This design was run with modified .lib files in place of the original ASAP7 PDK's. Gate delays, capacitances and power were changed (see the excerpt below), so these are not the results of the original ASAP7. The PDK's .lef, .gds and wire RC files are unchanged.

File: src/rtl/bibp_pkg.sv
// Shared opcodes and FSM state encoding for the sequential ALU; independent of operand width.
package bibp_pkg;

    localparam logic [2:0] TOPLA = 3'b000;
    localparam logic [2:0] CIKAR = 3'b001;
    localparam logic [2:0] VE    = 3'b010;
    localparam logic [2:0] VEYA  = 3'b011;
    localparam logic [2:0] XOR   = 3'b100;
    localparam logic [2:0] CARP  = 3'b101;

    typedef enum logic [1:0] {
        BOS   = 2'd0,
        HESAP = 2'd1,
        CIKIS = 2'd2
    } durum_t;

endpackage

File: src/rtl/bibp_ardisik_if.sv
// Instruction/result handshake bundle; slave is the ALU side, master the sequencer/consumer side.
interface bibp_ardisik_if #(
    parameter int W = 4
);
    logic [2*W+2:0] buyruk;
    logic           buyruk_gecerli;
    logic           buyruk_hazir;
    logic [2*W-1:0] sonuc;
    logic           tasma;
    logic           sifir;
    logic           sonuc_gecerli;
    logic           sonuc_hazir;

    modport slave (
        input  buyruk, buyruk_gecerli, sonuc_hazir,
        output buyruk_hazir, sonuc, tasma, sifir, sonuc_gecerli
    );

    modport master (
        output buyruk, buyruk_gecerli, sonuc_hazir,
        input  buyruk_hazir, sonuc, tasma, sifir, sonuc_gecerli
    );
endinterface

File: src/rtl/bibp_carpici.sv
// Shift-add unsigned multiplier, one bit of b per cycle LSB first; W cycles after basla, product valid with bitti.
// Present only when BIBP_ARDISIK_CARPMA_EN is defined; no backpressure, the caller latches carpim on bitti.
`ifdef BIBP_ARDISIK_CARPMA_EN
module bibp_carpici #(
    parameter int W = 4
) (
    input  logic           clk,
    input  logic           rst,
    input  logic           basla,
    input  logic [W-1:0]   a,
    input  logic [W-1:0]   b,
    output logic           mesgul,
    output logic           bitti,
    output logic [2*W-1:0] carpim
);
    localparam int SW = $clog2(W);

    logic [2*W-1:0] a_r;
    logic [2*W-1:0] acc;
    logic [2*W-1:0] kismi;
    logic [W-1:0]   b_r;
    logic [SW-1:0]  sayac;

    // The final partial product is folded in combinationally so the caller can register it on bitti.
    assign kismi  = b_r[sayac] ? (a_r << sayac) : '0;
    assign carpim = acc + kismi;
    assign bitti  = mesgul && (sayac == SW'(W - 1));

    always_ff @(posedge clk or posedge rst) begin
        if (rst) begin
            a_r    <= '0;
            b_r    <= '0;
            acc    <= '0;
            sayac  <= '0;
            mesgul <= 1'b0;
        end else if (basla) begin
            a_r    <= {{W{1'b0}}, a};
            b_r    <= b;
            acc    <= '0;
            sayac  <= '0;
            mesgul <= 1'b1;
        end else if (mesgul) begin
            acc <= carpim;
            if (bitti) begin
                mesgul <= 1'b0;
                sayac  <= '0;
            end else begin
                sayac <= sayac + 1'b1;
            end
        end
    end
endmodule
`endif

File: src/rtl/bibp_ardisik.sv
// Sequential ALU: valid/ready instructions in, registered result with carry/zero out; latency 1, multiply W+1 (BIBP_ARDISIK_CARPMA_EN).
// Result held stable while the consumer stalls; buyruk_hazir follows sonuc_hazir combinationally only in CIKIS.
module bibp_ardisik
    import bibp_pkg::*;
#(
    parameter int VERI_GEN = 4
) (
    input logic           clk,
    input logic           rst,
    bibp_ardisik_if.slave bus
);
    localparam int W = VERI_GEN;

    durum_t         durum;
    durum_t         durum_sonraki;
    logic [2:0]     op;
    logic [W-1:0]   a;
    logic [W-1:0]   b;
    logic           hazir;
    logic           kabul;
    logic           carp_op;
    logic [W:0]     toplam;
    logic [W:0]     fark;
    logic [2*W-1:0] tek_sonuc;
    logic           tek_tasma;
    logic [2*W-1:0] sonuc_r;
    logic           tasma_r;
    logic           sifir_r;

    assign op = bus.buyruk[2*W+2:2*W];
    assign a  = bus.buyruk[2*W-1:W];
    assign b  = bus.buyruk[W-1:0];

`ifdef BIBP_ARDISIK_CARPMA_EN
    logic           mesgul;
    logic           bitti;
    logic [2*W-1:0] carpim;

    assign carp_op = (op == CARP);

    bibp_carpici #(.W(W)) u_carpici (
        .clk    (clk),
        .rst    (rst),
        .basla  (kabul && carp_op),
        .a      (a),
        .b      (b),
        .mesgul (mesgul),
        .bitti  (bitti),
        .carpim (carpim)
    );

    assign hazir = (durum == BOS && !mesgul) || (durum == CIKIS && bus.sonuc_hazir);
`else
    assign carp_op = 1'b0;
    assign hazir   = (durum == BOS) || (durum == CIKIS && bus.sonuc_hazir);
`endif

    assign kabul = bus.buyruk_gecerli && hazir;

    // Sub at W+1 bits leaves the borrow in bit W, i.e. the two's-complement pattern.
    always_comb begin
        toplam    = {1'b0, a} + {1'b0, b};
        fark      = {1'b0, a} - {1'b0, b};
        tek_sonuc = '0;
        tek_tasma = 1'b0;
        case (op)
            CIKAR: begin
                tek_sonuc = {{(W-1){1'b0}}, fark};
                tek_tasma = fark[W];
            end
            VE:    tek_sonuc = {{W{1'b0}}, a & b};
            VEYA:  tek_sonuc = {{W{1'b0}}, a | b};
            XOR:   tek_sonuc = {{W{1'b0}}, a ^ b};
            TOPLA, CARP: begin
                tek_sonuc = {{(W-1){1'b0}}, toplam};
                tek_tasma = toplam[W];
            end
            default: begin
                tek_sonuc = {{(W-1){1'b0}}, toplam};
                tek_tasma = toplam[W];
            end
        endcase
    end

    always_comb begin
        durum_sonraki = durum;
        case (durum)
            BOS: begin
                if (kabul) durum_sonraki = carp_op ? HESAP : CIKIS;
            end
            HESAP: begin
`ifdef BIBP_ARDISIK_CARPMA_EN
                if (bitti) durum_sonraki = CIKIS;
`else
                durum_sonraki = BOS;
`endif
            end
            CIKIS: begin
                if (bus.sonuc_hazir) begin
                    if (kabul) durum_sonraki = carp_op ? HESAP : CIKIS;
                    else       durum_sonraki = BOS;
                end
            end
            default: durum_sonraki = BOS;
        endcase
    end

    always_ff @(posedge clk or posedge rst) begin
        if (rst) durum <= BOS;
        else     durum <= durum_sonraki;
    end

    // Zero flag is registered alongside the result it describes.
    always_ff @(posedge clk or posedge rst) begin
        if (rst) begin
            sonuc_r <= '0;
            tasma_r <= 1'b0;
            sifir_r <= 1'b0;
        end else if (kabul && !carp_op) begin
            sonuc_r <= tek_sonuc;
            tasma_r <= tek_tasma;
            sifir_r <= (tek_sonuc == '0);
`ifdef BIBP_ARDISIK_CARPMA_EN
        end else if (durum == HESAP && bitti) begin
            sonuc_r <= carpim;
            tasma_r <= 1'b0;
            sifir_r <= (carpim == '0);
`endif
        end
    end

    assign bus.buyruk_hazir  = hazir;
    assign bus.sonuc         = sonuc_r;
    assign bus.tasma         = tasma_r;
    assign bus.sifir         = sifir_r;
    assign bus.sonuc_gecerli = (durum == CIKIS);
endmodule

File: src/flat_wrapper.sv
// flat-port wrapper written by rule: the top's interface ports become plain ports
module bibp_ardisik_flat import bibp_pkg::*;
#(
    parameter int VERI_GEN = 4
)
  (clk, rst, bus_buyruk, bus_buyruk_gecerli, bus_sonuc_hazir, bus_buyruk_hazir, bus_sonuc, bus_tasma, bus_sifir, bus_sonuc_gecerli);
  bibp_ardisik_if #(.W((4))) bus_i ();
  input logic clk;
  input logic rst;
  input wire logic [$bits(bus_i.buyruk)-1:0] bus_buyruk;
  input wire logic [$bits(bus_i.buyruk_gecerli)-1:0] bus_buyruk_gecerli;
  input wire logic [$bits(bus_i.sonuc_hazir)-1:0] bus_sonuc_hazir;
  output wire logic [$bits(bus_i.buyruk_hazir)-1:0] bus_buyruk_hazir;
  output wire logic [$bits(bus_i.sonuc)-1:0] bus_sonuc;
  output wire logic [$bits(bus_i.tasma)-1:0] bus_tasma;
  output wire logic [$bits(bus_i.sifir)-1:0] bus_sifir;
  output wire logic [$bits(bus_i.sonuc_gecerli)-1:0] bus_sonuc_gecerli;
  assign bus_i.buyruk = bus_buyruk;
  assign bus_i.buyruk_gecerli = bus_buyruk_gecerli;
  assign bus_i.sonuc_hazir = bus_sonuc_hazir;
  assign bus_buyruk_hazir = bus_i.buyruk_hazir;
  assign bus_sonuc = bus_i.sonuc;
  assign bus_tasma = bus_i.tasma;
  assign bus_sifir = bus_i.sifir;
  assign bus_sonuc_gecerli = bus_i.sonuc_gecerli;
  bibp_ardisik #(.VERI_GEN(VERI_GEN)) u_core (.clk(clk), .rst(rst), .bus(bus_i));
endmodule
File: config.mk
export PLATFORM = asap7
export DESIGN_NAME = bibp_ardisik_flat
export DESIGN_NICKNAME = d
export VERILOG_FILES = /design/src/rtl/bibp_pkg.sv /design/src/rtl/bibp_ardisik_if.sv /design/src/rtl/bibp_carpici.sv /design/src/rtl/bibp_ardisik.sv /design/src/flat_wrapper.sv
export SDC_FILE = /design/constraint.sdc
export NUM_CORES = 1
export LEC_CHECK = 0
export BUFFER_PORTS_ARGS = -buffer_cell BUFx2_ASAP7_75t_R
export CORE_MARGIN = 1
export CORE_UTILIZATION = 53
export CORNER = TC
export DETAILED_ROUTE_END_ITERATION = 8
export PLACE_DENSITY = 0.93
export SYNTH_ARGS = -nofsm -noshare
export SYNTH_HDL_FRONTEND = slang
export SYNTH_HIERARCHICAL = 1
export SYNTH_MINIMUM_KEEP_SIZE = 0
export SYNTH_SLANG_ARGS = --single-unit
export TC_NLDM_LIB_FILES = /design/modified/asap7sc7p5t_AO_RVT_TT_nldm_211120.lib /design/modified/asap7sc7p5t_INVBUF_RVT_TT_nldm_220122.lib /design/modified/asap7sc7p5t_OA_RVT_TT_nldm_211120.lib /design/modified/asap7sc7p5t_SIMPLE_RVT_TT_nldm_211120.lib /design/modified/asap7sc7p5t_SEQ_RVT_TT_nldm_220123.lib
File: constraint.sdc
# times in ps, capacitances in fF
create_clock -name clk -period 350 [get_ports clk]
set_input_delay 52.5 -clock clk [delete_from_list [all_inputs] [get_ports clk]]
set_output_delay 52.5 -clock clk [all_outputs]
set_load 2 [all_outputs]
File: asap7_excerpts/config.mk
# From asap7/config.mk (excerpt)
# The design's config.mk overrides what is set with ?=.
export DONT_USE_CELLS          = *x1p*_ASAP7* *xp*_ASAP7*
export DONT_USE_CELLS          += SDF* ICG*
export IO_PLACER_H             ?= M4
export IO_PLACER_V             ?= M5
export MIN_ROUTING_LAYER       ?= M2
export MIN_CLK_ROUTING_LAYER   ?= M4
export MAX_ROUTING_LAYER       ?= M7
File: asap7_excerpts/tech.lef
# From asap7/lef/asap7_tech_1x_201209.lef (excerpt)
LAYER M1
  TYPE ROUTING ;
  DIRECTION VERTICAL ;
  PITCH 0.036 ;
  WIDTH 0.018 ;
END M1
LAYER M2
  TYPE ROUTING ;
  DIRECTION HORIZONTAL ;
  WIDTH 0.018 ;
  PITCH 0.045 0.036 ;
END M2
LAYER M3
  TYPE ROUTING ;
  DIRECTION VERTICAL ;
  PITCH 0.036 ;
  WIDTH 0.018 ;
END M3
LAYER M4
  TYPE ROUTING ;
  DIRECTION HORIZONTAL ;
  PITCH 0.048 ;
  WIDTH 0.024 ;
END M4
LAYER M5
  TYPE ROUTING ;
  DIRECTION VERTICAL ;
  PITCH 0.048 ;
  WIDTH 0.024 ;
END M5
LAYER M6
  TYPE ROUTING ;
  DIRECTION HORIZONTAL ;
  PITCH 0.064 ;
  WIDTH 0.032 ;
END M6
LAYER M7
  TYPE ROUTING ;
  DIRECTION VERTICAL ;
  PITCH 0.064 ;
  WIDTH 0.032 ;
  TYPE ROUTING ;
  DIRECTION VERTICAL ;
END M7
# From asap7/lef/asap7sc7p5t_28_R_1x_220121a.lef (excerpt)
SITE asap7sc7p5t
  CLASS CORE ;
  SIZE 0.054 BY 0.270 ;
END asap7sc7p5t
File: asap7_excerpts/setRC.tcl
# From asap7/setRC.tcl (excerpt)
# kohm/um and fF/um, for estimates until the routed wires are extracted.
set_layer_rc -layer M2 -resistance 4.62311E-02 -capacitance 1.84542E-01
set_layer_rc -layer M3 -resistance 3.63251E-02 -capacitance 1.53955E-01
set_layer_rc -layer M4 -resistance 2.03083E-02 -capacitance 1.89434E-01
set_layer_rc -layer M5 -resistance 1.93005E-02 -capacitance 1.71593E-01
set_layer_rc -layer M6 -resistance 1.18619E-02 -capacitance 1.76146E-01
set_layer_rc -layer M7 -resistance 1.25311E-02 -capacitance 1.47030E-01
set_wire_rc -signal -resistance 3.23151E-02 -capacitance 1.73323E-01
set_wire_rc -clock -resistance 5.13971E-02 -capacitance 1.44549E-01
File: asap7_excerpts/modified/cells.lib
/* modified .lib: these are not the original PDK's values */
/* An excerpt, not the whole library; the values are the modified ones that the flow read. Cells:
   for some kinds of gate, the type with the most instances after synthesis (run 1). Some cells of
   the worst setup path after synthesis (run 1) are included. Some of that path's arcs have their
   delay table, with only the index points near the path's slews and loads. Where several tables fit
   an arc's edges, the slowest sets its delay; tables that set no delay on this path are left out.
   The other tables are samples, cut to their first index points. Units and nominal conditions, the
   same in each file, are given once. Other cells, attributes and tables are omitted. */
/* /design/modified/asap7sc7p5t_AO_RVT_TT_nldm_211120.lib (modified) */
library (asap7sc7p5t_AO_RVT_TT_nldm_211120) {
  delay_model : table_lookup;
  capacitive_load_unit (1,ff);
  leakage_power_unit : "1pW";
  time_unit : "1ps";
  voltage_unit : "1V";
  nom_voltage : 0.7;
  lu_table_template (delay_template_7x7_x1) {
    variable_1 : input_net_transition;
    variable_2 : total_output_net_capacitance;
  }
  power_lut_template (power_template_7x7_x1) {
    variable_1 : input_transition_time;
    variable_2 : total_output_net_capacitance;
  }
  cell (AO21x1_ASAP7_75t_R) {
    area : 0.08748;
    leakage_power () {
      value : 127.4;
    }
    pin (Y) {
      direction : output;
      function : "(A1 * A2) + (B)";
      max_capacitance : 46.08;
      timing () {
        related_pin : "A1";
        timing_sense : positive_unate;
        timing_type : combinational;
        cell_fall (delay_template_7x7_x1) {
          index_1 ("20, 40");
          index_2 ("0.72, 1.44");
          values ( \
            "26.1372, 29.3792", \
            "32.014, 35.3664" \
          );
        }
      }
      internal_power () {
        related_pin : "B";
        when : "(!A1 * !A2)";
        rise_power (power_template_7x7_x1) {
          index_1 ("5, 10");
          index_2 ("0.72, 1.44");
          values ( \
            "0.144533, 0.15033", \
            "0.138584, 0.144054" \
          );
        }
      }
    }
    pin (A1) {
      direction : input;
      capacitance : 0.483742;
    }
    pin (A2) {
      direction : input;
      capacitance : 0.495917;
    }
    pin (B) {
      direction : input;
      capacitance : 0.496541;
    }
  }
  cell (AO32x1_ASAP7_75t_R) {
    area : 0.11664;
    pin (Y) {
      direction : output;
      function : "(A1 * A2 * A3) + (B1 * B2)";
      max_capacitance : 46.08;
      timing () {
        related_pin : "A2";
        timing_sense : positive_unate;
        timing_type : combinational;
        when : "(A1 * A3 * B1 * !B2)";
        cell_rise (delay_template_7x7_x1) {
          index_1 ("5, 10, 20");
          index_2 ("0.72, 1.44, 2.88");
          values ( \
            "24.1051, 28.1257, 35.0795", \
            "25.4462, 29.4703, 36.4145", \
            "28.0096, 32.0288, 38.976" \
          );
        }
      }
    }
    pin (A1) {
      direction : input;
      capacitance : 0.437087;
    }
    pin (A2) {
      direction : input;
      capacitance : 0.362679;
    }
    pin (A3) {
      direction : input;
      capacitance : 0.404834;
    }
    pin (B1) {
      direction : input;
      capacitance : 0.385454;
    }
    pin (B2) {
      direction : input;
      capacitance : 0.348986;
    }
  }
  cell (AOI211x1_ASAP7_75t_R) {
    area : 0.17496;
    pin (Y) {
      direction : output;
      function : "(!A1 * !B * !C) + (!A2 * !B * !C)";
      max_capacitance : 46.08;
      timing () {
        related_pin : "B";
        timing_sense : negative_unate;
        timing_type : combinational;
        when : "(!A1 * A2 * !C)";
        cell_rise (delay_template_7x7_x1) {
          index_1 ("10, 20, 40");
          index_2 ("0.72, 1.44");
          values ( \
            "15.1996, 19.7673", \
            "17.8614, 22.4801", \
            "21.6074, 27.1432" \
          );
        }
      }
    }
    pin (A1) {
      direction : input;
      capacitance : 0.714576;
    }
    pin (A2) {
      direction : input;
      capacitance : 0.7874;
    }
    pin (B) {
      direction : input;
      capacitance : 0.766185;
    }
    pin (C) {
      direction : input;
      capacitance : 0.838845;
    }
  }
}
/* /design/modified/asap7sc7p5t_INVBUF_RVT_TT_nldm_220122.lib (modified) */
library (asap7sc7p5t_INVBUF_RVT_TT_nldm_211120) {
  lu_table_template (delay_template_7x7_x1) {
    variable_1 : input_net_transition;
    variable_2 : total_output_net_capacitance;
  }
  power_lut_template (power_template_7x7_x1) {
    variable_1 : input_transition_time;
    variable_2 : total_output_net_capacitance;
  }
  cell (BUFx2_ASAP7_75t_R) {
    area : 0.0729;
    leakage_power () {
      value : 88.6769;
    }
    pin (Y) {
      direction : output;
      function : "A";
      max_capacitance : 92.16;
    }
    pin (A) {
      direction : input;
      capacitance : 0.470166;
    }
  }
  cell (BUFx3_ASAP7_75t_R) {
    area : 0.08748;
    pin (Y) {
      direction : output;
      function : "A";
      max_capacitance : 92.16;
      timing () {
        related_pin : "A";
        timing_sense : positive_unate;
        timing_type : combinational;
        cell_rise (delay_template_7x7_x1) {
          index_1 ("5, 10, 20");
          index_2 ("1.44, 2.88");
          values ( \
            "12.8822, 14.9041", \
            "14.3707, 16.3826", \
            "17.1354, 19.1273" \
          );
        }
      }
    }
    pin (A) {
      direction : input;
      capacitance : 0.554039;
    }
  }
  cell (INVx1_ASAP7_75t_R) {
    area : 0.04374;
    leakage_power () {
      value : 33.7648;
    }
    pin (Y) {
      direction : output;
      function : "!A";
      max_capacitance : 46.08;
      timing () {
        related_pin : "A";
        timing_sense : negative_unate;
        timing_type : combinational;
        cell_fall (delay_template_7x7_x1) {
          index_1 ("5, 10, 20, 40");
          index_2 ("0.72, 1.44, 2.88");
          values ( \
            "5.40466, 7.5566, 11.7703", \
            "6.94172, 9.14364, 13.3531", \
            "9.09549, 12.0369, 16.5615", \
            "11.9421, 16.0403, 22.1249" \
          );
        }
      }
      internal_power () {
        related_pin : "A";
        rise_power (power_template_7x7_x1) {
          index_1 ("5, 10");
          index_2 ("0.72, 1.44");
          values ( \
            "0.110634, 0.113529", \
            "0.105776, 0.108507" \
          );
        }
      }
    }
    pin (A) {
      direction : input;
      capacitance : 0.613729;
    }
  }
}
/* /design/modified/asap7sc7p5t_OA_RVT_TT_nldm_211120.lib (modified) */
library (asap7sc7p5t_OA_RVT_TT_nldm_211120) {
  lu_table_template (delay_template_7x7_x1) {
    variable_1 : input_net_transition;
    variable_2 : total_output_net_capacitance;
  }
  cell (OA21x2_ASAP7_75t_R) {
    area : 0.10206;
    leakage_power () {
      value : 104.915;
    }
    pin (Y) {
      direction : output;
      function : "(A1 * B) + (A2 * B)";
      max_capacitance : 92.16;
      timing () {
        related_pin : "A1";
        timing_sense : positive_unate;
        timing_type : combinational;
        cell_rise (delay_template_7x7_x1) {
          index_1 ("5, 10");
          index_2 ("1.44, 2.88");
          values ( \
            "17.459, 20.5115", \
            "18.7178, 21.7683" \
          );
        }
      }
    }
    pin (A1) {
      direction : input;
      capacitance : 0.560231;
    }
    pin (A2) {
      direction : input;
      capacitance : 0.59074;
    }
    pin (B) {
      direction : input;
      capacitance : 0.578381;
    }
  }
}
/* /design/modified/asap7sc7p5t_SIMPLE_RVT_TT_nldm_211120.lib (modified) */
library (asap7sc7p5t_SIMPLE_RVT_TT_nldm_211120) {
  lu_table_template (delay_template_7x7_x1) {
    variable_1 : input_net_transition;
    variable_2 : total_output_net_capacitance;
  }
  cell (AND2x2_ASAP7_75t_R) {
    area : 0.08748;
    leakage_power () {
      value : 94.3652;
    }
    pin (Y) {
      direction : output;
      function : "(A * B)";
      max_capacitance : 92.16;
      timing () {
        related_pin : "A";
        timing_sense : positive_unate;
        timing_type : combinational;
        cell_rise (delay_template_7x7_x1) {
          index_1 ("5, 10, 20");
          index_2 ("1.44, 2.88, 5.76");
          values ( \
            "11.5767, 13.7115, 17.4204", \
            "12.2984, 14.4267, 18.1499", \
            "13.6737, 15.7984, 19.5121" \
          );
        }
      }
    }
    pin (A) {
      direction : input;
      capacitance : 0.420494;
    }
    pin (B) {
      direction : input;
      capacitance : 0.4579;
    }
  }
  cell (MAJx2_ASAP7_75t_R) {
    area : 0.13122;
    leakage_power () {
      value : 192.708;
    }
    pin (Y) {
      direction : output;
      function : "(A * B) + (A * C) + (B * C)";
      max_capacitance : 92.16;
      timing () {
        related_pin : "B";
        timing_sense : positive_unate;
        timing_type : combinational;
        when : "(!A * C)";
        cell_rise (delay_template_7x7_x1) {
          index_1 ("10, 20");
          index_2 ("1.44, 2.88");
          values ( \
            "28.9278, 33.1219", \
            "32.4514, 36.6265" \
          );
        }
      }
    }
    pin (A) {
      direction : input;
      capacitance : 0.579689;
    }
    pin (B) {
      direction : input;
      capacitance : 1.09388;
    }
    pin (C) {
      direction : input;
      capacitance : 0.93024;
    }
  }
  cell (NAND2x1_ASAP7_75t_R) {
    area : 0.08748;
    leakage_power () {
      value : 72.076;
    }
    pin (Y) {
      direction : output;
      function : "(!A) + (!B)";
      max_capacitance : 46.08;
      timing () {
        related_pin : "A";
        timing_sense : negative_unate;
        timing_type : combinational;
        cell_rise (delay_template_7x7_x1) {
          index_1 ("5, 10, 20");
          index_2 ("0.72, 1.44");
          values ( \
            "6.33003, 8.13819", \
            "7.37642, 9.24394", \
            "9.60793, 11.4402" \
          );
        }
      }
    }
    pin (A) {
      direction : input;
      capacitance : 0.752539;
    }
    pin (B) {
      direction : input;
      capacitance : 0.752652;
    }
  }
  cell (NOR2x2_ASAP7_75t_R) {
    area : 0.1458;
    leakage_power () {
      value : 113.247;
    }
    pin (Y) {
      direction : output;
      function : "(!A * !B)";
      max_capacitance : 92.16;
      timing () {
        related_pin : "A";
        timing_sense : negative_unate;
        timing_type : combinational;
        cell_rise (delay_template_7x7_x1) {
          index_1 ("5, 10, 20");
          index_2 ("1.44, 2.88");
          values ( \
            "10.1787, 13.3005", \
            "11.8065, 14.9485", \
            "14.374, 17.8835" \
          );
        }
      }
    }
    pin (A) {
      direction : input;
      capacitance : 1.62186;
    }
    pin (B) {
      direction : input;
      capacitance : 1.7227;
    }
  }
  cell (OR2x2_ASAP7_75t_R) {
    area : 0.08748;
    leakage_power () {
      value : 121.651;
    }
    pin (Y) {
      direction : output;
      function : "(A) + (B)";
      max_capacitance : 92.16;
    }
    pin (A) {
      direction : input;
      capacitance : 0.476314;
    }
    pin (B) {
      direction : input;
      capacitance : 0.489518;
    }
  }
  cell (OR4x1_ASAP7_75t_R) {
    area : 0.10206;
    pin (Y) {
      direction : output;
      function : "(A) + (B) + (C) + (D)";
      max_capacitance : 46.08;
      timing () {
        related_pin : "D";
        timing_sense : positive_unate;
        timing_type : combinational;
        cell_fall (delay_template_7x7_x1) {
          index_1 ("5, 10, 20");
          index_2 ("0.72, 1.44");
          values ( \
            "41.0749, 45.6342", \
            "42.2068, 46.7519", \
            "44.2949, 48.8635" \
          );
        }
      }
    }
    pin (A) {
      direction : input;
      capacitance : 0.560404;
    }
    pin (B) {
      direction : input;
      capacitance : 0.518744;
    }
    pin (C) {
      direction : input;
      capacitance : 0.51491;
    }
    pin (D) {
      direction : input;
      capacitance : 0.533198;
    }
  }
  cell (TIEHIx1_ASAP7_75t_R) {
    area : 0.04374;
    leakage_power () {
      value : 1.00836;
    }
    pin (H) {
      direction : output;
      function : "1";
    }
  }
  cell (XNOR2x2_ASAP7_75t_R) {
    area : 0.16038;
    leakage_power () {
      value : 286.21;
    }
    pin (Y) {
      direction : output;
      function : "(A * B) + (!A * !B)";
      max_capacitance : 92.16;
      timing () {
        related_pin : "A";
        timing_sense : positive_unate;
        timing_type : combinational;
        when : "B";
        cell_rise (delay_template_7x7_x1) {
          index_1 ("5, 10, 20");
          index_2 ("1.44, 2.88, 5.76");
          values ( \
            "15.194, 17.7582, 22.1617", \
            "15.9951, 18.559, 22.9634", \
            "17.5549, 20.1103, 24.4984" \
          );
        }
      }
    }
    pin (A) {
      direction : input;
      capacitance : 0.953202;
    }
    pin (B) {
      direction : input;
      capacitance : 0.921541;
    }
  }
}
/* /design/modified/asap7sc7p5t_SEQ_RVT_TT_nldm_220123.lib (modified) */
library (asap7sc7p5t_SEQ_RVT_TT_nldm_220123) {
  lu_table_template (delay_template_7x7) {
    variable_1 : input_net_transition;
    variable_2 : total_output_net_capacitance;
  }
  power_lut_template (passive_power_template_7x1) {
    variable_1 : input_transition_time;
  }
  cell (DFFASRHQNx1_ASAP7_75t_R) {
    area : 0.37908;
    leakage_power () {
      value : 225.073;
    }
    pin (QN) {
      direction : output;
      function : "IQN";
      max_capacitance : 46.08;
      timing () {
        related_pin : "CLK";
        timing_sense : non_unate;
        timing_type : rising_edge;
        cell_rise (delay_template_7x7) {
          index_1 ("5, 10");
          index_2 ("0.72, 1.44, 2.88");
          values ( \
            "31.2845, 34.4483, 39.651", \
            "32.3365, 35.4993, 40.7055" \
          );
        }
      }
    }
    pin (CLK) {
      direction : input;
      capacitance : 0.486044;
      internal_power () {
        when : "(!D * !RESETN * !SETN * !QN)";
        rise_power (passive_power_template_7x1) {
          index_1 ("5, 10");
          values ( \
            "0.240313, 0.237697" \
          );
        }
      }
    }
    pin (D) {
      direction : input;
      capacitance : 0.589763;
    }
    pin (RESETN) {
      direction : input;
      capacitance : 0.776779;
    }
    pin (SETN) {
      direction : input;
      capacitance : 1.13342;
    }
    ff (IQN,IQNN) {
      clear : "!SETN";
      clocked_on : "CLK";
      next_state : "!D";
      preset : "!RESETN";
    }
  }
}
# results with the modified .lib
=== Use of the excerpt's cells after synthesis (run 1) ===
{| class="wikitable"
|+ Instances and area
! cell type !! count !! total area (µm²)
|-
| INVx1 || 17 || 0.744
|-
| AO21x1 || 11 || 0.962
|-
| AND2x2 || 8 || 0.700
|-
| DFFASRHQNx1 || 7 || 2.654
|-
| NAND2x1 || 7 || 0.612
|-
| OA21x2 || 5 || 0.510
|-
| BUFx2 || 5 || 0.364
|-
| MAJx2 || 4 || 0.525
|-
| XNOR2x2 || 3 || 0.481
|-
| OR2x2 || 3 || 0.262
|-
| AO32x1 || 2 || 0.233
|-
| OR4x1 || 2 || 0.204
|-
| AOI211x1 || 1 || 0.175
|-
| NOR2x2 || 1 || 0.146
|-
| BUFx3 || 1 || 0.087
|-
| TIEHIx1 || 1 || 0.044
|-
| other types (18) || 35 || 4.461
|-
| all cells || 113 || 13.166
|}

=== Worst setup path after synthesis (run 1), arc by arc ===
OpenSTA, ideal clock, no wires.

* Kind: input to register
* Arrival at the input port: 52.5 ps

{| class="wikitable"
|+ Arc by arc
! cell type !! timing arc !! edges !! input slew (ps) !! load capacitance (fF) !! arc delay (ps) !! output arrival (ps)
|-
| BUFx6f || A -> Y || rise -> rise || 0.0 || 5.33 || 12.6 || 65.1
|-
| MAJx2 || B -> Y || rise -> rise || 10.2 || 1.54 || 29.3 || 94.4
|-
| INVx1 || A -> Y || rise -> fall || 14.7 || 1.45 || 10.5 || 105.0
|-
| FAx1 || CI -> CON || fall -> rise || 12.0 || 2.43 || 38.5 || 143.5
|-
| FAx1 || CON -> SN || rise -> fall || 68.9 || 0.48 || 22.6 || 166.1
|-
| AO21x1 || A1 -> Y || fall -> fall || 28.7 || 0.53 || 27.8 || 193.9
|-
| OR4x1 || D -> Y || fall -> fall || 9.7 || 1.34 || 46.0 || 240.0
|-
| AOI211x1 || B -> Y || fall -> rise || 20.7 || 0.36 || 15.7 || 255.6
|-
| AO32x1 || A2 -> Y || rise -> rise || 17.5 || 0.55 || 26.5 || 282.1
|-
| BUFx3 || A -> Y || rise -> rise || 13.5 || 0.59 || 14.1 || 296.2
|}

* Arrival: 296.2 ps
* Required time: 338.9 ps
* Setup slack: 42.6 ps

# results with the modified .lib
==> results.md, run 1 <==
* Status: complete, no violations
* Placeable Area at 23.88 µm²
* Max-cap violations at 0
* Power Total at between 90 and 100 µW
* Hold crit path type: primary input to asynchronous set/reset pin
* Vias in the first global route at 1002
* Die area at 48.78 µm²
* IR drop worst, VDD at between 2000 and 3000 µV
* Cts bufs inserted at 3
* Nets at around 160
* Vias per inst at 5.659
* Finished Core Util at 0.6404
* Slew @ Worst Pin at 71.63 ps
* GRT M2 Usage at 0.1206
* M4 Usage GRT at 0.02190
* Fraction of registers with async set/reset at 1.000
* P&R area growth vs syn at 16.17%
* Clock Pin Slew Worst Setup and Hold Paths at 12 ps
* PortBufs at 23
* Final min period at 288.9 ps
* Number of I/O pins at 27
* Final Max Slew Viols at 0
* Busiest grt layer: M3
* Overflow after GRT at 0
* Post-route ant nets at 0
* H-tree depth at 1
* Die Wd at 6.984 µm
* #FFs+latches synth at 7
* Initial DRC Count at 12
* Largest net degree at the start of global routing at 11
* Clock buffer depth at 2
* Post-synth top flop: DFFASRHQNx1
* Arrival time at the worst endpoint at 307 ps
* DR WL/cell at 1.289 µm
* CTS Hold Bufs at 0
* LEAKAGE at slightly above 8 nW
* Max-slew headroom at 0.7762
* Site row count at 18
* DRC at 0
* Routed WL at 223 µm
* Cell Area, Synth at 13.17 µm²
* Hold Vio Cnt, Final at 0
* Highest Clock Rate at about 3.5 GHz
* Routability cong. at 0.4758
* First-pass GRT wire length at 388 µm
* Post-synthesis cell count at approximately 110
* Critical path required time at 368 ps
* CTS tree: built
* Overall global routing resource usage at 0.05981
* Unrepaired setup endpoints after global routing: no
* Post-synthesis cell type count at 34
* Die Y at 6.984 µm
* FILL cells at 154
* Detailed Place HPWL at 205.2 µm
* Share of cells above drive strength 1 at 0.4818
* Setup TNS at 0 ps
* Avg Cell Area, Syn at 0.1165 µm²
* Postcts setup bufs at 0
* Worst setup SP type: primary input
* Antenna Cells at 0
* CTS resizes at 0
* Setup Crit Path Kind: primary input to flop
* GRT M3 Usage at 0.1278
* Worst-Skew Late Latency at 30 ps
* Sequential-to-total area share from yosys stat at 0.2016
* Via count at ~980
* Final setup fails at 0
* Fin Clk Skew at 1.195 ps
* CP endpoint kind: flop
* Critical path peak fanout at 5
* Final Cycle Share at 0.8254
* Sink Count at 7
* Root Driver: BUFx2
* Synthesis warning total at 33
* Drt first pass iters at 4
* Starting Density at 0.5513
* PwrDens at roughly 6500 nW/µm²
[cell type report]
class	instances	area, µm²	share of cell area
Inverter	21	0.9914	0.06482
Clock buffer	4	0.3208	0.02097
Tie cell	10	0.4374	0.02860
Timing Repair Buffer	23	1.677	0.1096
Sequential cell	7	2.654	0.1735
Tap cell	36	1.050	0.06864
Multi-Input combinational cell	72	8.165	0.5338
[registers in the layout, indices dropped and copies added (netlist names)]
name              flops
u_core/bus.sonuc      4
u_core/bus.sifir      1
u_core/bus.tasma      1
u_core/durum          1
[worst max-delay path: stages]
cell and delay [ps]:
BUFx2 16, AND2x2 15, MAJx2 28, INVx1 11, FAx1 64, AO21x1 29, OR4x1 47, AOI211x1 16
AO32x1 27
[per-layer routing]
| metal | wire length, µm | up-vias |
|---|---|---|
| M4 | 23 | 12 |
| M7 | 0 | - |
| M1 | - | 400 |
| M6 | 0 | 0 |
| M5 | 8 | 0 |
| M3 | 111 | 65 |
| M2 | 80 | 502 |
[synthesized netlist by cell type (2+ instances only)]
cell type     n  area share
INVx1        17       0.056
AO21x1       11       0.073
AND2x2        8       0.053
DFFASRHQNx1   7        0.20
NAND2x1       7       0.047
BUFx2         5       0.028
OA21x2        5       0.039
MAJx2         4       0.040
AND3x1        3       0.020
AOI22x1       3       0.033
BUFx6f        3       0.033
INVx2         3       0.013
OA222x2       3       0.040
OR2x2         3       0.020
OR3x1         3       0.020
XNOR2x2       3       0.037
XOR2x2        3       0.037
AND3x2        2       0.016
AO32x1        2       0.018
AOI21x1       2       0.018
FAx1          2       0.031
OR4x1         2       0.016
[cell families after synthesis]
kind of cell | Yosys count | share of synthesized area
AOI/OAI and AO/OA | 28 | 0.2425
xor gates and xnor gates | 7 | 0.08638
adders and majority gates | 7 | 0.08195
buffers and inverters | 32 | 0.1717
DFF | 7 | 0.2016
other | 2 | 0.006645
and+or+nand+nor | 30 | 0.2093
[placed cells by master (no fill, tap or decap), types with 2 or more instances in the layout]
cell type,Yosys,final
MAJx2,4,4
AOI22x1,3,3
NAND2x1,7,7
AO32x1,2,2
FAx1,2,2
OR3x1,3,3
TIELOx1,1,3
TIEHIx1,1,7
OR4x1,2,2
AO21x1,11,11
DFFASRHQNx1,7,7
AOI21x1,2,2
INVx1,17,17
XOR2x2,3,3
AND3x1,3,3
OA222x2,3,3
AND2x2,8,8
BUFx2,5,26
INVx2,3,3
XNOR2x2,3,3
OR2x2,3,3
AND3x2,2,2
OA21x2,5,5
[stage by stage]
step | hold WS, ps | setup slack [ps] | area [µm²] | instances
finish | 39.41 | 61.13 | 15.29 | 173
global route | 40.14 | 49.50 | 15.29 | 173
CTS | 39.95 | 60.51 | 15.29 | 173
detailed placement | 44.44 | 28.47 | 14.97 | 169
global placement | 43.42 | 32.61 | 14.97 | 169
floorplan | 42.32 | 42.62 | 13.52 | 121
[path summary, 6_finish.rpt]
path                            depth (start not counted)                start  slack [ps]             endpoint
worst min register to register                          2  u_core/bus.sonuc[3]          44  u_core/bus.sonuc[3]
worst min-delay path                                    2                  rst          39  u_core/bus.sonuc[0]
max in group asynchronous                               2                  rst         300  u_core/bus.sonuc[3]
min in group clk                                        3   bus_buyruk_gecerli          40      u_core/durum[1]
worst max register to register                          5      u_core/durum[1]         178     u_core/bus.sifir
worst max-delay path                                    9        bus_buyruk[0]          61     u_core/bus.sifir
[power by group]
part / internal [mW] / switching (mW) / leakage, nW
registers: 0.0219 / 0.00129 / 0.965
clock network: 0.0158 / 0.00831 / 0.211
logic: 0.0289 / 0.0234 / 6.99
Note: power is estimated with default switching activity, not from simulation.
==> run 2, diff against run 1 <==
--- a/config.mk
+++ b/config.mk
@@ -7,10 +7,10 @@
 export LEC_CHECK = 0
 export BUFFER_PORTS_ARGS = -buffer_cell BUFx2_ASAP7_75t_R
 export CORE_MARGIN = 1
-export CORE_UTILIZATION = 53
+export CORE_UTILIZATION = 48
 export CORNER = TC
 export DETAILED_ROUTE_END_ITERATION = 8
-export PLACE_DENSITY = 0.93
+export PLACE_DENSITY = 0.89
 export SYNTH_ARGS = -nofsm -noshare
 export SYNTH_HDL_FRONTEND = slang
 export SYNTH_HIERARCHICAL = 1
==> constraint.sdc (replaced) <==
# times in ps, capacitances in fF
create_clock -name clk -period 250 [get_ports clk]
set_input_delay 37.5 -clock clk [delete_from_list [all_inputs] [get_ports clk]]
set_output_delay 37.5 -clock clk [all_outputs]
set_load 2 [all_outputs]
# results with the modified .lib
==> run 2 against run 1 <==
  * The run now ends with setup timing unresolved
  * Worst hold slack got worse by 14 ps
  * Worst setup slack worse by 70 ps
  * Combinational power rose by 58%
  * Critical path depth did not move
  * Sequential share of layout area fell by 1.7 points
  * Via count grew 8.3%
  * Die area increased by 7.4%
==> results.md, run 2 (same netlist as run 1, synthesis figures left out) <==
* Status: finished with violations
* Violated checks: setup timing
* Site row count at 19
* Vias in the first global route at 1141
* Initial DRC Count at 24
* LEAKAGE at 9.596 nW
* Cts bufs inserted at 3
* Commonest non-fill, non-tap cell in the layout: BUFx2
* Sequential power share at 0.219
* DR WL/cell at 1.340 µm
* Number of I/O pins at 27
* Worst hold slack at 25.25 ps
* Die area at approximately 52 µm²
* Hold path cells at 3
* Unrepaired setup endpoints after global routing: yes
* Sw Ratio at 0.3228
* R2R Setup Slk at 74 ps
* PwrDens at 8769 nW/µm²
* Worst-Skew Late Latency at 30 ps
* Root Driver: BUFx2
* Die Y at 7.237 µm
* Final Cycle Share at 1.036
* Placed Cells at 184
* Placeable Area at 26.59 µm²
* Starting Density at 0.4951
* IR drop worst, VDD at approximately 5600 µV
* Most frequent cells in the layout: 24 x BUFx2, 16 x INVx1, 13 x BUFx3, 11 x AO21x1
* DRC at 0
* Max-cap violations at 0
* Drt first pass iters at 2
* First-pass GRT wire length at 454 µm
* Slew @ Worst Pin at 74.09 ps
* Setup Crit Path Kind: primary input to flop
* Clock Pin Slew Worst Setup and Hold Paths at between 10 and 15 ps
* Arrival time at the worst endpoint at 277 ps
* Critical path required time at roughly 270 ps
* Hold crit path type: primary input to flop
* Hold Vio Cnt, Final at 0
* Layout Cells excl Fill at about 190
* Min-Delay Endpoint: u_core/durum[1]
* P&R area growth vs syn at 28.68%
* Number of flip-flops in the largest register at 4
* Via count at about 1100
* Highest Clock Rate at 3.862 GHz
* Sink Count at 7
* FILL cells at roughly 170
* Nets at 168
* PortBufs at 23
* Max-slew headroom at 0.7685
* Die Wd at 7.237 µm
* Worst reg2reg endpoint: u_core/bus.sifir
* Overall global routing resource usage at 0.06661
* Final setup fails at 1
* Critical path peak fanout at 4
* Power Internal at 100.6 µW
* Post-route ant nets at 0
* Overflow after GRT at 0
* Register-to-Register Path Depth at 5
* Vias per inst at about 5.6
* R2r startpoint: u_core/durum[1]
* Final Max Slew Viols at 0
* Setup ws final at -8.942 ps
* CTS Hold Bufs at 0
* Share of cells above drive strength 1 at 0.5333
* Detailed Place HPWL at ~210 µm
* CTS tree: built
* H-tree depth at 1
* Routed WL at 252 µm
* Setup TNS at -8.942 ps
* Largest net degree at the start of global routing at 11
* Finished Core Util at 0.6371
* P_sw at 47.97 µW
* Final min period at 258.9 ps
* Logic pwr share at 0.555
* Clock buffer depth at 2
* Antenna Cells at 0
* Worst hold path startpoint: bus_buyruk_gecerli
* CP endpoint kind: flop
* Worst setup SP type: primary input
* Routability cong. at around 0.5
* Fin Clk Skew at 1.339 ps
* Clock network fraction of total power at 0.226
-- run 2: cell types whose count changed in the layout (fill, tap and decap cells not counted), sizes merged --
| cell | change |
|---|---|
| BUF | +13 |
-- run 2: critical path, cell delays in order --
cell and delay, ps:
BUFx12f 10, AND2x4 10, MAJx2 26, INVx2 9, FAx1 65, AO21x1 28, OR4x1 45, AOI211x1 17
AO32x1 27
-- run 2: layout make-up --
cell class	count	area [µm²]	area share
multi-input cells	72	8.223	0.4854
tie cells	10	0.4374	0.02582
well taps	38	1.108	0.06540
repair buffers	36	3.193	0.1885
inverters	21	1.006	0.05938
flip-flops and latches	7	2.654	0.1566
clock buffers	4	0.3208	0.01893
-- run 2: stage by stage --
| stage | cell area [µm²] | setup slack, ps | total power [mW] |
|---|---|---|---|
| after floorplan | 13.71 | -33.84 | 0.09630 |
| after global placement | 16.24 | -37.10 | 0.1118 |
| after detailed placement | 16.24 | -44.53 | 0.1133 |
| after CTS | 17.03 | -8.480 | 0.1501 |
| after global routing | 16.94 | -17.05 | 0.1547 |
| final | 16.94 | -8.942 | 0.1486 |
-- run 2: how the worst max path moves through the flow --
stage / from / to / slack, ps / cells after the start
6_report: bus_buyruk[4] / u_core/bus.sifir / -9 / 9
5_1_grt: bus_buyruk[4] / u_core/bus.sifir / -17 / 9
4_1_cts: bus_buyruk[4] / u_core/bus.sifir / -8 / 9
3_5_place_dp: bus_buyruk[0] / u_core/bus.sifir / -45 / 9
3_3_place_gp: bus_buyruk[0] / u_core/bus.sifir / -37 / 9
2_1_floorplan: bus_buyruk[0] / u_core/bus.sifir / -34 / 9
-- run 2: power groups by stage --
stage / Combinational [mW] / Sequential (mW) / Clock, mW
2_1_floorplan: 0.0636 / 0.0327 / 0
3_3_place_gp: 0.0789 / 0.0329 / 0
3_5_place_dp: 0.0803 / 0.0331 / 0
4_1_cts: 0.0833 / 0.0326 / 0.0342
5_1_grt: 0.0860 / 0.0328 / 0.0359
6_report: 0.0824 / 0.0326 / 0.0336
-- run 2: timing repair --
action | CTS | global route
gates cloned | 0 | 0
endpoints found under the setup margin | 1 | 2
setup buffers | 1 | 0
pin swaps | 7 | 4
gates resized for setup | 8 | 0
-- run 2: metal layers --
layer / vias to the layer above / part of all wire / wire length, µm / global-route usage
M1: 426 / - / - / -
M4: 13 / 0.095 / 24 / 0.02437
M5: 0 / 0.036 / 9 / 0.02326
M7: - / 0 / 0 / 0
M3: 58 / 0.54 / 135 / 0.1521
M6: 0 / 0 / 0 / 0
M2: 563 / 0.33 / 83 / 0.1225
==> run 3, diff against run 2 <==
--- a/config.mk
+++ b/config.mk
@@ -7,10 +7,10 @@
 export LEC_CHECK = 0
 export BUFFER_PORTS_ARGS = -buffer_cell BUFx2_ASAP7_75t_R
 export CORE_MARGIN = 1
-export CORE_UTILIZATION = 48
+export CORE_UTILIZATION = 53
 export CORNER = TC
 export DETAILED_ROUTE_END_ITERATION = 8
-export PLACE_DENSITY = 0.89
+export PLACE_DENSITY = 0.93
 export SYNTH_ARGS = -nofsm -noshare
 export SYNTH_HDL_FRONTEND = slang
 export SYNTH_HIERARCHICAL = 1
==> constraint.sdc (replaced) <==
# times in ps, capacitances in fF
create_clock -name clk -period 260 [get_ports clk]
set_input_delay 39 -clock clk [delete_from_list [all_inputs] [get_ports clk]]
set_output_delay 39 -clock clk [all_outputs]
set_load 2 [all_outputs]
# results with the modified .lib
==> run 3 against run 2 <==
  * Core utilization up 5.8 points
  * Clock power decreased by 3%
  * Worst setup slack better by 12 ps
  * Sequential share of layout area rose by 0.33 points
  * Total power is 4.8% lower
  * The run now ends clean
  * First-iteration DRC count shrank 71%
  * Die area fell by 6.9%
==> results.md, run 3 (same netlist as run 1, synthesis figures left out) <==
* Vias in the first global route at approximately 1000
* DRC at 0
* Most frequent cells in the layout: 24 x BUFx2, 16 x INVx1, 11 x AO21x1, 11 x BUFx3
* Max-cap violations at 0
* Initial DRC Count at 7
* Placeable Area at 23.88 µm²
* Post-route ant nets at 0
* Critical path peak fanout at 4
* Fin Clk Skew at 1.276 ps
* H-tree depth at 1
* Root Driver: BUFx2
* PwrDens at 8527 nW/µm²
* CTS tree: built
* Clock Pin Slew Worst Setup and Hold Paths at 12 ps
* Worst reg2reg endpoint: u_core/bus.sifir
* Final setup fails at 0
* Number of I/O pins at 27
* Antenna Cells at 0
* DR WL/cell at 1.272 µm
* Worst-Skew Late Latency at 30 ps
* Critical path required time at 278 ps
* Placed Cells at between 150 and 200
* LEAKAGE at 9.358 nW
* Overflow after GRT at 0
* Status: complete, no violations
* First-pass GRT wire length at 413 µm
* Die area at ~49 µm²
* DRT M2 WL at between 70 and 80 µm
* Vias per inst at 5.511
* Hold crit path type: primary input to flop
* Nets at approximately 170
* Drt first pass iters at 2
* Sink Count at 7
* Overall global routing resource usage at 0.06506
* Hold path cells at 3
* M3 wire len at 125 µm
* Register-to-Register Path Depth at 5
* PortBufs at 23
* Final min period at approximately 260 ps
* Min-Delay Endpoint: u_core/durum[1]
* FILL cells at about 150
* Arrival time at the worst endpoint at around 280 ps
* Die Wd at 6.984 µm
* Clock buffer depth at 2
* Routed wl M4 at 15 µm
* Detailed Place HPWL at 209.9 µm
* Setup ws final at 3.153 ps
* CP endpoint kind: flop
* R2r startpoint: u_core/durum[1]
* P&R area growth vs syn at 26.02%
* CTS Hold Bufs at 0
* R2R Setup Slk at 86 ps
* Share of cells above drive strength 1 at 0.5270
* Pre-CTS setup slack at -36.11 ps
* Via count at 1014
* Die Y at roughly 7.0 µm
* Layout Cells excl Fill at 184
* Routability cong. at between 0.4 and 0.5
* Slew @ Worst Pin at 73.04 ps
* Commonest non-fill, non-tap cell in the layout: BUFx2
* Worst hold path startpoint: bus_buyruk_gecerli
* Hold Vio Cnt, Final at 0
* Routed WL at about 230 µm
* Number of flip-flops in the largest register at 4
* Highest Clock Rate at roughly 4 GHz
* Unrepaired setup endpoints after global routing: yes
* Site row count at 18
* Final Max Slew Viols at 0
* Starting Density at 0.5513
* Cts bufs inserted at 3
* IR drop worst, VDD at 4309 µV
* Final Cycle Share at 0.9879
* Max-slew headroom at 0.7718
* Largest net degree at the start of global routing at 11
* Worst setup SP type: primary input
* Setup Crit Path Kind: primary input to flop
## run 3: cell count changes in the layout (fill, tap and decap cells not counted), sizes merged
cell / previous run / this run
BUF: 40 / 38
## run 3: final cells by class
cell class	instances	area (µm²)	area share
clock buffers	4	0.3208	0.01933
well taps	36	1.050	0.06327
repair buffers	34	2.901	0.1749
inverters	21	1.006	0.06063
tie cells	10	0.4374	0.02636
multi-input cells	72	8.223	0.4956
flip-flops and latches	7	2.654	0.1599
## run 3: what timing repair did
item,in CTS,in global routing
pin swaps,7,3
endpoints found under the setup margin,1,1
setup buffers,0,1
gates resized for setup,5,2
## run 3: metal layers
metal / vias up / GRT usage / part of all wire
M1: 424 / - / -
M2: 520 / 0.1147 / 0.33
M3: 54 / 0.1458 / 0.53
M4: 16 / 0.01769 / 0.064
M5: 0 / 0.03790 / 0.064
M6: 0 / 0 / 0
M7: - / 0 / 0
## run 3: worst max-delay path: stages
cell and delay [ps]:
BUFx6f 10, AND2x4 10, MAJx2 26, INVx2 9, FAx1 66, AO21x1 27, OR4x1 44, AOI211x1 16
AO32x1 27
## run 3: worst max-delay path by stage
stage,start,slack [ps],to
3_5_place_dp,bus_buyruk[0],-36,u_core/bus.sifir
3_3_place_gp,bus_buyruk[0],-28,u_core/bus.sifir
4_1_cts,bus_buyruk[0],0.07,u_core/bus.sifir
5_1_grt,bus_buyruk[0],-6,u_core/bus.sifir
6_report,bus_buyruk[0],3,u_core/bus.sifir
2_1_floorplan,bus_buyruk[0],-25,u_core/bus.sifir
## run 3: report_power, final
group	internal, mW	total [mW]	switching, mW
clock	0.0213	0.0325	0.0113
sequential	0.0295	0.0313	0.00182
combinational	0.0450	0.0776	0.0326
## run 3: metrics by stage
step	area [µm²]	util	power [mW]	TNS [ps]	hold slack, ps
floorplan	13.71	-	0.09259	-25.34	41.25
detailed placement	15.92	0.6667	0.1077	-59.09	45.10
global placement	15.92	0.6667	0.1062	-38.74	43.62
CTS	16.36	0.6850	0.1410	0	25.72
global route	16.59	0.6948	0.1474	-5.638	25.74
finish	16.59	0.6948	0.1415	0	26.26
